**config.mk**
```make
export PLATFORM = asap7
export DESIGN_NAME = iter_shift_engine
export DESIGN_NICKNAME = d
export VERILOG_FILES = /design/src/rtl/shift_pkg.sv /design/src/rtl/shift_step.sv /design/src/rtl/iter_shift_engine.sv
export SDC_FILE = /design/constraint.sdc
export NUM_CORES = 1
export LEC_CHECK = 0
export BUFFER_PORTS_ARGS = -buffer_cell BUFx4_ASAP7_75t_R
export CAP_MARGIN = 20
export CORE_ASPECT_RATIO = 1.25
export CORE_MARGIN = 2
export CORE_UTILIZATION = 30
export CORNER = BC
export CTS_CLUSTER_SIZE = 16
export DETAILED_ROUTE_END_ITERATION = 10
export SYNTH_ARGS = -nofsm -noshare
export SYNTH_HDL_FRONTEND = slang
export SYNTH_HIERARCHICAL = 1
export SYNTH_MINIMUM_KEEP_SIZE = 0
export SYNTH_SLANG_ARGS = --single-unit
```
**constraint.sdc**
```tcl
# times in ps, capacitances in fF
create_clock -name clk -period 600 [get_ports clk]
set_input_delay 0 -clock clk [delete_from_list [all_inputs] [get_ports clk]]
set_output_delay 0 -clock clk [all_outputs]
set_load 3 [all_outputs]
```
**src/rtl/shift_pkg.sv**
```systemverilog
// Shared types and constants for the iterative shift engine and its step stage.
package shift_pkg;

  localparam int W = 8;

  typedef enum logic [2:0] {
    SH_LSR = 3'd0,
    SH_ASR = 3'd1,
    SH_LSL = 3'd2,
    SH_ROR = 3'd3,
    SH_ROL = 3'd4
  } shift_op_t;

  typedef enum logic [1:0] {
    IDLE = 2'd0,
    BUSY = 2'd1,
    DONE = 2'd2
  } eng_state_t;

endpackage

```
**src/rtl/shift_step.sv**
```systemverilog
// Combinational single-pass shift stage of 0..8 positions, built as a
// funnel shifter: {hi, lo} is shifted right and the low W bits are kept.
module shift_step
  import shift_pkg::*;
(
  input  logic [W-1:0] a,
  input  shift_op_t    op,
  input  logic [3:0]   n,
  output logic [W-1:0] o
);

  logic [W-1:0] hi;
  logic [W-1:0] lo;
  logic [3:0]   sh;

  // Map the operation onto funnel inputs; left shifts use 8-n on the right funnel.
  always_comb begin
    hi = '0;
    lo = a;
    sh = 4'd0;
    case (op)
      SH_LSR: begin hi = '0;           lo = a;  sh = n;         end
      SH_ASR: begin hi = {W{a[W-1]}};  lo = a;  sh = n;         end
      SH_LSL: begin hi = a;            lo = '0; sh = 4'd8 - n;  end
      SH_ROR: begin hi = a;            lo = a;  sh = n;         end
      SH_ROL: begin hi = a;            lo = a;  sh = 4'd8 - n;  end
      // Unknown op codes pass the operand through unchanged.
      default: begin hi = '0;          lo = a;  sh = 4'd0;      end
    endcase
  end

  // The funnel output is truncated to W bits; results never widen.
  always_comb begin
    o = W'({hi, lo} >> sh);
  end

endmodule

```
**src/rtl/iter_shift_engine.sv**
```systemverilog
// Multi-cycle shift unit: accepts one request, applies at most STEP_MAX
// positions per cycle through a single shift_step, then presents the result.
// Handshake: a transfer happens on a rising edge where valid and ready are
// both high; the engine only accepts in IDLE and holds out_data stable in
// DONE until out_ready is seen.
module iter_shift_engine
  import shift_pkg::*;
#(
  parameter int AMT_W    = 5,
  parameter int STEP_MAX = 7
) (
  input  logic             clk,
  input  logic             nrst,
  input  logic             in_valid,
  output logic             in_ready,
  input  logic [W-1:0]     in_data,
  input  shift_op_t        in_op,
  input  logic [AMT_W-1:0] in_amt,
  output logic             out_valid,
  input  logic             out_ready,
  output logic [W-1:0]     out_data,
  output logic             busy
);

  eng_state_t       state;
  eng_state_t       state_nxt;
  logic [W-1:0]     acc;
  logic [AMT_W-1:0] rem;
  shift_op_t        op_q;
  logic [3:0]       step_n;
  logic [W-1:0]     step_out;

  // Distance for this pass: the remaining amount clipped to STEP_MAX.
  always_comb begin
    step_n = (rem > AMT_W'(STEP_MAX)) ? 4'(STEP_MAX) : rem[3:0];
  end

  shift_step u_step (
    .a  (acc),
    .op (op_q),
    .n  (step_n),
    .o  (step_out)
  );

  // State register.
  always_ff @(posedge clk or negedge nrst) begin
    if (!nrst) state <= IDLE;
    else       state <= state_nxt;
  end

  // Next-state logic.
  always_comb begin
    state_nxt = state;
    case (state)
      IDLE:    if (in_valid)      state_nxt = BUSY;
      BUSY:    if (rem == '0)     state_nxt = DONE;
      DONE:    if (out_ready)     state_nxt = IDLE;
      default:                    state_nxt = IDLE;
    endcase
  end

  // Status outputs decoded from the state.
  always_comb begin
    in_ready  = (state == IDLE);
    out_valid = (state == DONE);
    busy      = (state != IDLE);
  end

  // Datapath: capture on accept, then one clipped pass per BUSY cycle.
  always_ff @(posedge clk or negedge nrst) begin
    if (!nrst) begin
      acc  <= '0;
      rem  <= '0;
      op_q <= SH_LSR;
    end else if (state == IDLE && in_valid) begin
      acc  <= in_data;
      rem  <= in_amt;
      op_q <= in_op;
    end else if (state == BUSY && rem != '0) begin
      acc  <= step_out;
      rem  <= rem - AMT_W'(step_n);
    end
  end

  assign out_data = acc;

endmodule

```
==> results of run 1 <==
==> logic make-up after synthesis <==
| logic type | Yosys count | synth area share, % |
|---|---|---|
| DFF | 18 | 19.1 |
| AOI/OAI and AO/OA | 93 | 31.3 |
| adders and majority gates | 1 | 0.367 |
| xor gates and xnor gates | 3 | 1.35 |
| other | 2 | 0.245 |
| buffers and inverters | 47 | 10.3 |
| and+or+nand+nor | 136 | 37.4 |
==> layout make-up <==
type / count / area [µm²] / share of cell area (%)
Clock buffer: 4 / 0.481 / 1.17
Inverter: 22 / 1.02 / 2.48
Multi-Input combinational cell: 233 / 25.2 / 61.2
Sequential cell: 18 / 6.82 / 16.6
Tap cell: 88 / 2.57 / 6.25
Tie cell: 20 / 0.875 / 2.13
Timing Repair Buffer: 45 / 4.16 / 10.1
==> worst reg2reg max path, delay by kind of cell (launching register included) <==
family	cells	stage delay, ps
buffers and inverters	1	45
DFF	1	62
AOI/OAI and AO/OA	4	90
and+or+nand+nor	7	194
==> sequential cells by signal (all words and copies together), names as in the netlist <==
signal,flops
state,2
op_q,3
rem,5
out_data,8
==> what timing repair did <==
action / CTS / global route
hold buffers: 15 / 0
setup buffers: 0 / 0
endpoints found under the hold margin: 26 / 0
==> placed cells by master (no fill, tap or decap), types with 5 or more instances in the layout <==
cell type / instances
OA21x2: 10
AND4x1: 16
NAND2x1: 29
AOI211x1: 6
OA211x2: 9
INVx1: 18
OAI21x1: 6
OR2x2: 9
TIEHIx1: 18
DFFASRHQNx1: 18
OR4x1: 12
NOR2x1: 5
AND2x2: 14
AO21x1: 24
BUFx4: 33
AND4x2: 9
OR3x1: 13
AND3x1: 17
AOI21x1: 16
BUFx2: 15
==> worst max-delay path by stage <==
stage,cells past startpoint,slack [ps],end
after floorplan,14,288,out_data[6]
after global placement,12,212,out_data[6]
after detailed placement,12,207,out_data[6]
after CTS,12,204,out_data[6]
after global routing,12,187,out_data[6]
final,12,196,out_data[6]
==> routing by layer <==
layer	vias up	routed length (µm)	track usage (%)
M1	1179	-	-
M2	1647	273	8.38
M3	159	498	10.8
M4	29	63	0.958
M5	0	22	1.15
M6	0	0	0
M7	-	0	0
==> stage by stage <==
stage	instance area, µm²	instances
floorplan	36.5	318
global placement	39.5	411
detailed placement	39.5	411
CTS	41.1	430
global route	41.1	430
finish	41.1	430
==> summary.txt, run 1 <==
Yosys
  • Post-synth ARST share: 100%
  • Netlist cell types: 46
  • Top_reg_cell synth: DFFASRHQNx1
  • Top-area cell type share of the netlist area: 19.1%
  • Synth Cell Area: 35.7 µm²
  • Synth Instances: 300
  • Mean Syn Cell Area: 0.119 µm²
  • Synth Register Bits: 18
  • Most common cell in the netlist: NAND2x1
  • Synth Warn #: 33
  • Ranking of synthesized cells by area: DFFASRHQNx1 19%, NAND2x1 7.1%, AO21x1 5.9%
  • Area leader, netlist: DFFASRHQNx1
  • Post-synth top cells: 29 x NAND2x1, 24 x AO21x1, 18 x DFFASRHQNx1, 18 x INVx1, 17 x AND3x1
  • Sequential area share after synthesis: 19.1%

STA
  • Final setup fails: 0
  • RSZ-0062 raised after global routing: false
  • Worst setup margin: 196 ps
  • Fin. Hold Viols: 0
  • Slew @ Worst Pin: 121 ps
  • Final Skew: 1.77 ps
  • Crit share post-route: 67.4%
  • Min Clock Period, post-route: 404 ps
  • Max Slew Vio Count: 0
  • Slew margin rel.: 62.2%
  • Highest Clock Rate: 2470 MHz
  • Final hold slack: 1.09 ps
  • Setup tns final: 0 ps

Global route
  • Total grt overflow: 0
  • Vias in the first global route: 2771
  • Total global-route track usage: 4.48%
  • First-pass GRT wire length: 1350 µm
  • Largest net degree at the start of global routing: 22

Floorplanning
  • Ports: 31
  • Die Area: 223 µm²
  • Floorplan die height: 16.2 µm
  • Initial core utilization: 31.1%
  • Chip Width: 13.8 µm
  • FP Rows: 44
  • Placeable Area: 115 µm²

Critical path
  • Reg-to-reg critical path endpoint: out_data[6]
  • Origin of the critical flop-to-flop path: rem[3]
  • Crit path capture type: flop
  • R2R depth: 12
  • CP delay by family, top: simple AND/OR/NAND/NOR gates
  • Slowest cell on crit path: DFFASRHQNx1
  • CP Cell Sequence: AND2x2, NAND2x1, INVx1, OR5x1, OA21x2, NAND2x1, OA211x2, OR2x2, AO32x1, NAND2x1, AND4x2, AOI21x1
  • Max stage delay on crit path: 62 ps
  • Setup slack, reg-to-reg: 196 ps
  • WP data required: 625 ps
  • Maximum fanout along the worst path: 14
  • Kind of critical path: reg -> reg
  • Worst path buffer plus inverter count: 1
  • Crit path top cell by count: NAND2x1
  • CP Launch Type: flop
  • CP startpoint: rem[3]
  • Crit path arrival time: 429 ps

Min path
  • Worst min path class: in -> reg
  • Hold depth: 4
  • Hold Crit Start: in_data[0]
  • WHS Endpoint: out_data[0]

CTS
  • CTS sink cnt: 18
  • CTS Buf Count: 3
  • Maximum clock path buffer count: 2
  • H-tree Lvls: 1
  • Worst-Skew Late Latency: 38 ps
  • CTS tree: done
  • Root Driver: BUFx4
  • Reg clk slew, reported paths: 16 ps
  • Post-CTS sizing: 0

Cells and area
  • Area grow syn2layout: 14.9%
  • Core Util, Final: 35.8%
  • FILL cells: 559
  • Ant. Diodes: 0
  • Final nets: 363
  • Share of cells above drive strength 1: 36.5%

Detailed routing
  • Routed Antenna Nets: 0
  • Vias per cell: 7.01
  • DRC: 0
  • Post-DR wirelength/cell: 1.99 µm
  • Routed WL: 857 µm
  • DRT iter0 DRCs: 107
  • Detailed Routing Iterations Pass 1: 3
  • Total number of vias: 3014

Placed design
  • IO buf count: 30
  • Final Wtd Congestion: 0.641
  • DP HPWL: 680 µm
  • Place WS: 207 ps

Job
  • Max-Cap Viols: 0

Run status
  • Status: complete, no violations
Power of run 1 is left out: the tool's default activity adds up to more than one toggle a clock period on the data nets, which glitch-free logic cannot reach.
==> run 2, diff against run 1 <==
==> constraint.sdc (replaced) <==
# times in ps, capacitances in fF
create_clock -name clk -period 390 [get_ports clk]
set_input_delay 0 -clock clk [delete_from_list [all_inputs] [get_ports clk]]
set_output_delay 0 -clock clk [all_outputs]
set_load 3 [all_outputs]
==> run 2 against run 1 <==
Against the previous run:
- core utilization increased by 0.38 points
- via count decreased by 0.63%
- clock-buffer cell count unchanged
- register-to-register slack got worse by 160 ps
- sequential cell count unchanged
- hold slack got worse by 0.60 ps
- wire length increased by 0.47%
- critical endpoint unchanged
- largest cell class unchanged
- highest routed layer unchanged
==> summary.txt, run 2 (same netlist as run 1, synthesis figures left out) <==
Run status
  • Status: complete, no violations

Global route
  • Vias in the first global route: 2690
  • First-pass GRT wire length: 1350 µm
  • Total grt overflow: 0
  • Total global-route track usage: 4.47%
  • Largest net degree at the start of global routing: 20

Floorplanning
  • Ports: 31
  • Floorplan die height: 16.2 µm
  • Initial core utilization: 31.1%
  • Die Area: 223 µm²
  • Chip Width: 13.8 µm
  • FP Rows: 44
  • Placeable Area: 115 µm²

Cells and area
  • Final nets: 368
  • Share of cells above drive strength 1: 37.5%
  • Ant. Diodes: 0
  • Area grow syn2layout: 16.2%
  • Cell area after layout: 41.5 µm²
  • Commonest non-fill, non-tap cell in the layout: BUFx4
  • Commonest cells after routing, fill and taps aside: 33 x BUFx4, 29 x NAND2x1, 24 x AO21x1
  • Max FFs per register: 8

Critical path
  • Maximum fanout along the worst path: 14
  • Crit path capture type: flop
  • CP Launch Type: flop
  • Crit path arrival time: 378 ps
  • WP data required: 415 ps
  • Kind of critical path: reg -> reg

CTS
  • Worst-Skew Late Latency: 39 ps
  • Maximum clock path buffer count: 2
  • H-tree Lvls: 1
  • CTS sink cnt: 18
  • CTS tree: done
  • Reg clk slew, reported paths: 17 ps
  • Setup Fix Bufs, Post-CTS: 0
  • CTS Buf Count: 3
  • Post-CTS sizing: 0
  • Root Driver: BUFx4

STA
  • Final hold slack: 0.492 ps
  • Slew @ Worst Pin: 120 ps
  • Setup tns final: 0 ps
  • RSZ-0062 raised after global routing: false
  • Crit share post-route: 90.4%
  • Fin. Hold Viols: 0
  • Max Slew Vio Count: 0
  • Final setup fails: 0
  • Slew margin rel.: 62.5%
  • Highest Clock Rate: 2840 MHz
  • Min Clock Period, post-route: 353 ps
  • Final Skew: 1.74 ps

Detailed routing
  • DRT iter0 DRCs: 129
  • Total number of vias: 2995
  • Detailed Routing Iterations Pass 1: 4
  • Post-DR wirelength/cell: 1.98 µm
  • DRC: 0
  • Routed Antenna Nets: 0
  • Vias per cell: 6.89
  • Routed WL: 861 µm

Job
  • Max-Cap Viols: 0

Placed design
  • Final Wtd Congestion: 0.611
  • Placed Area: 39.9 µm²
  • IO buf count: 30
  • DP HPWL: 686 µm

Min path
  • Worst min path class: in -> reg
run 2: critical path, stage by stage (launching register included):
cell         delay, ps
DFFASRHQNx1         58
AND2x2              26
NAND2x1             11
INVx1               27
OR5x1               42
OA21x2              30
NAND2x1             41
OA211x2             33
OR2x2               14
AO32x1              19
NAND2x1              7
AND4x2              18
AOI21x1              8
run 2: cell type report:
cell class,count,area [µm²]
inverter,22,1.02
tap,88,2.57
timing repair buffer,50,4.59
clock buffer,4,0.481
tie,20,0.875
fill,559,73.3
multi-input combinational,233,25.2
sequential,18,6.82
run 2: per-layer routing:
| metal | up-vias | GRT usage, % | wire length, µm |
|---|---|---|---|
| M4 | 34 | 0.975 | 61 |
| M7 | - | 0 | 0 |
| M6 | 0 | 0 | 0 |
| M2 | 1600 | 8.70 | 286 |
| M3 | 172 | 10.5 | 488 |
| M1 | 1189 | - | - |
| M5 | 0 | 1.09 | 25 |
run 2: metrics by stage:
stage                     instances  worst slack [ps]  util, %
after floorplan                 318              78.2        -
after global placement          416              48.2     34.8
after detailed placement        416              44.0     34.8
after CTS                       435              41.6     36.1
after global routing            435              30.0     36.1
final                           435              37.3     36.1
run 2: worst paths after layout:
kind                       slack, ps   startpoint  cells after the start           to
max                               37       rem[4]                     12  out_data[6]
min                              0.5    in_amt[0]                      4       rem[0]
max reg2reg                       37       rem[4]                     12  out_data[6]
min reg2reg                       39  out_data[1]                      1  out_data[1]
max in group asynchronous        371         nrst                      4  out_data[2]
min in group asynchronous          5         nrst                      4      op_q[2]
run 2: repair_timing:
| action | 4_1_cts | 5_1_grt |
|---|---|---|
| hold endpoints to repair | 26 | 0 |
| endpoints found under the setup margin | 0 | 0 |
| hold buffers | 15 | 0 |
Power of run 2 is left out for the same reason.
==> run 3, diff against run 2 <==
--- a/config.mk
+++ b/config.mk
@@ -11,10 +11,10 @@
 export CORE_MARGIN = 2
 export CORE_UTILIZATION = 30
 export CORNER = BC
+export CTS_BUF_LIST = BUFx4_ASAP7_75t_R BUFx8_ASAP7_75t_R
+export CTS_CLUSTER_DIAMETER = 25
 export CTS_CLUSTER_SIZE = 16
 export DETAILED_ROUTE_END_ITERATION = 10
 export SYNTH_ARGS = -nofsm -noshare
 export SYNTH_HDL_FRONTEND = slang
-export SYNTH_HIERARCHICAL = 1
-export SYNTH_MINIMUM_KEEP_SIZE = 0
 export SYNTH_SLANG_ARGS = --single-unit
==> run 3 against run 2 <==
Against the previous run:
- core utilization up 4.0 points
- first-iteration DRC count decreased by 57%
- worst setup slack gained 61 ps
- sequential share of layout area rose by 4.3 points
- hold slack better by 0.41 ps
- cell area decreased by 21%
- fmax up 21%
- global-route usage decreased by 0.098 points
- wire length shrank 25%
- sequential cell count unchanged
- largest cell class unchanged
==> summary.txt, run 3 <==
STA
  • Final hold slack: 0.904 ps
  • RSZ-0062 raised after global routing: false
  • Slew margin rel.: 71.1%
  • Worst setup margin: 97.8 ps
  • Slew @ Worst Pin: 92.4 ps
  • Final Skew: 1.79 ps
  • Crit share post-route: 74.9%
  • Min Clock Period, post-route: 292 ps
  • Fin. Hold Viols: 0
  • Highest Clock Rate: 3420 MHz
  • Max Slew Vio Count: 0
  • Final setup fails: 0
  • Setup tns final: 0 ps

Critical path
  • Slowest cell on crit path: DFFASRHQNx1
  • Worst path buffer plus inverter count: 1
  • Crit path capture type: flop
  • Max stage delay on crit path: 67 ps
  • Crit path arrival time: 319 ps
  • CP delay by family, top: compound AO/OA/AOI/OAI gates
  • CP Launch Type: flop
  • WP data required: 416 ps
  • Kind of critical path: reg -> reg
  • Crit path top cell by count: OA211x2
  • Maximum fanout along the worst path: 11
  • CP Cell Sequence: INVx1, AOI221x1, OR3x1, OA211x2, OA211x2, OA211x2, OAI22x1

CTS
  • CTS tree: done
  • CTS Buf Count: 3
  • Worst-Skew Late Latency: 39 ps
  • Setup Fix Bufs, Post-CTS: 0
  • H-tree Lvls: 1
  • CTS sink cnt: 18
  • Hold_buf cts: 28
  • Reg clk slew, reported paths: 16 ps
  • Root Driver: BUFx4
  • Maximum clock path buffer count: 2
  • Post-CTS sizing: 0

Yosys
  • Ranking of synthesized cells by area: DFFASRHQNx1 26%, AO21x1 6.8%, OA21x2 5.5%
  • Netlist cell types: 37
  • Top-area cell type share of the netlist area: 26.4%
  • Synth Instances: 210
  • Sequential area share after synthesis: 26.4%
  • Post-synth top cells: 25 x INVx1, 20 x AO21x1, 18 x DFFASRHQNx1
  • Synth Register Bits: 18
  • Post-synth ARST share: 100%
  • Synth Cell Area: 25.9 µm²
  • Most common cell in the netlist: INVx1
  • Synth Warn #: 1
  • Top_reg_cell synth: DFFASRHQNx1
  • Area leader, netlist: DFFASRHQNx1
  • Mean Syn Cell Area: 0.123 µm²

Detailed routing
  • Post-DR wirelength/cell: 1.85 µm
  • Wl on M2: 210 µm
  • M3 wire len: 370 µm
  • DRC: 0
  • DRT iter0 DRCs: 56
  • M4 wire length: 35 µm
  • Routed WL: 647 µm
  • Total number of vias: 2278
  • Vias per cell: 6.53
  • Routed Antenna Nets: 0
  • Detailed Routing Iterations Pass 1: 3

Floorplanning
  • FP Rows: 37
  • Die Area: 177 µm²
  • Ports: 31
  • Initial core utilization: 31.5%
  • Floorplan die height: 14.4 µm
  • Chip Width: 12.3 µm
  • Placeable Area: 82.0 µm²

Global route
  • Vias in the first global route: 2127
  • Total grt overflow: 0
  • Largest net degree at the start of global routing: 19
  • First-pass GRT wire length: 1020 µm
  • Total global-route track usage: 4.38%

Placed design
  • Final Wtd Congestion: 0.536
  • IO buf count: 30
  • Place WS: 101 ps
  • DP HPWL: 506 µm

Cells and area
  • Area grow syn2layout: 27.2%
  • Share of cells above drive strength 1: 38.5%
  • Ant. Diodes: 0
  • Max FFs per register: 8
  • Commonest non-fill, non-tap cell in the layout: BUFx4
  • Commonest cells after routing, fill and taps aside: 33 x BUFx4, 28 x BUFx2, 25 x INVx1
  • Final nets: 297

Run status
  • Status: complete, no violations

Job
  • Max-Cap Viols: 0

Min path
  • Worst min path class: in -> reg
==> run 3: cells by family after synthesis <==
kind of cell	Yosys count	share of synthesized area, %
other	1	0.169
AOI/OAI and AO/OA	79	36.7
DFF	18	26.4
xor gates and xnor gates	1	0.677
buffers and inverters	39	9.36
and+or+nand+nor	72	26.7
==> run 3: final cells by class <==
class                      count  area [µm²]
sequential                    18        6.82
multi-input combinational    152        16.6
tie                           18       0.787
clock buffer                   3       0.306
inverter                      26        1.15
fill                         439        49.1
tap                           74        2.16
timing repair buffer          58        5.10
==> run 3: metal layers <==
layer | vias to the layer above | share of wire [%] | global-route usage, %
M1 | 882 | - | -
M2 | 1255 | 32 | 8.35
M3 | 111 | 57 | 10.3
M4 | 30 | 5.4 | 0.767
M5 | 0 | 4.8 | 1.52
M6 | 0 | 0 | 0
M7 | - | 0 | 0
==> run 3: path summary, 6_finish.rpt <==
kind | slack, ps | cells past startpoint | startpoint | to
min in group asynchronous | 6 | 4 | nrst | rem[4]
setup reg to reg | 98 | 7 | op_q[1] | out_data[3]
setup / recovery | 98 | 7 | op_q[1] | out_data[3]
max in group asynchronous | 370 | 4 | nrst | out_data[2]
hold reg to reg | 49 | 1 | out_data[3] | out_data[3]
hold / removal | 0.9 | 5 | in_amt[3] | rem[3]
==> run 3: worst register-to-register path: cells and delay by family, from the launching register on <==
kind	cells	stage delay [ps]
buffers and inverters	1	34
and+or+nand+nor	1	50
DFF	1	67
AOI/OAI and AO/OA	5	129
==> run 3: per-stage QoR <==
step	std cells	util, %	instance area [µm²]
6_report	349	40.1	32.9
5_1_grt	349	40.1	32.9
4_1_cts	349	40.1	32.9
3_5_place_dp	318	37.3	30.5
3_3_place_gp	318	37.3	30.5
2_1_floorplan	227	-	26.6
Power of run 3 is left out for the same reason.
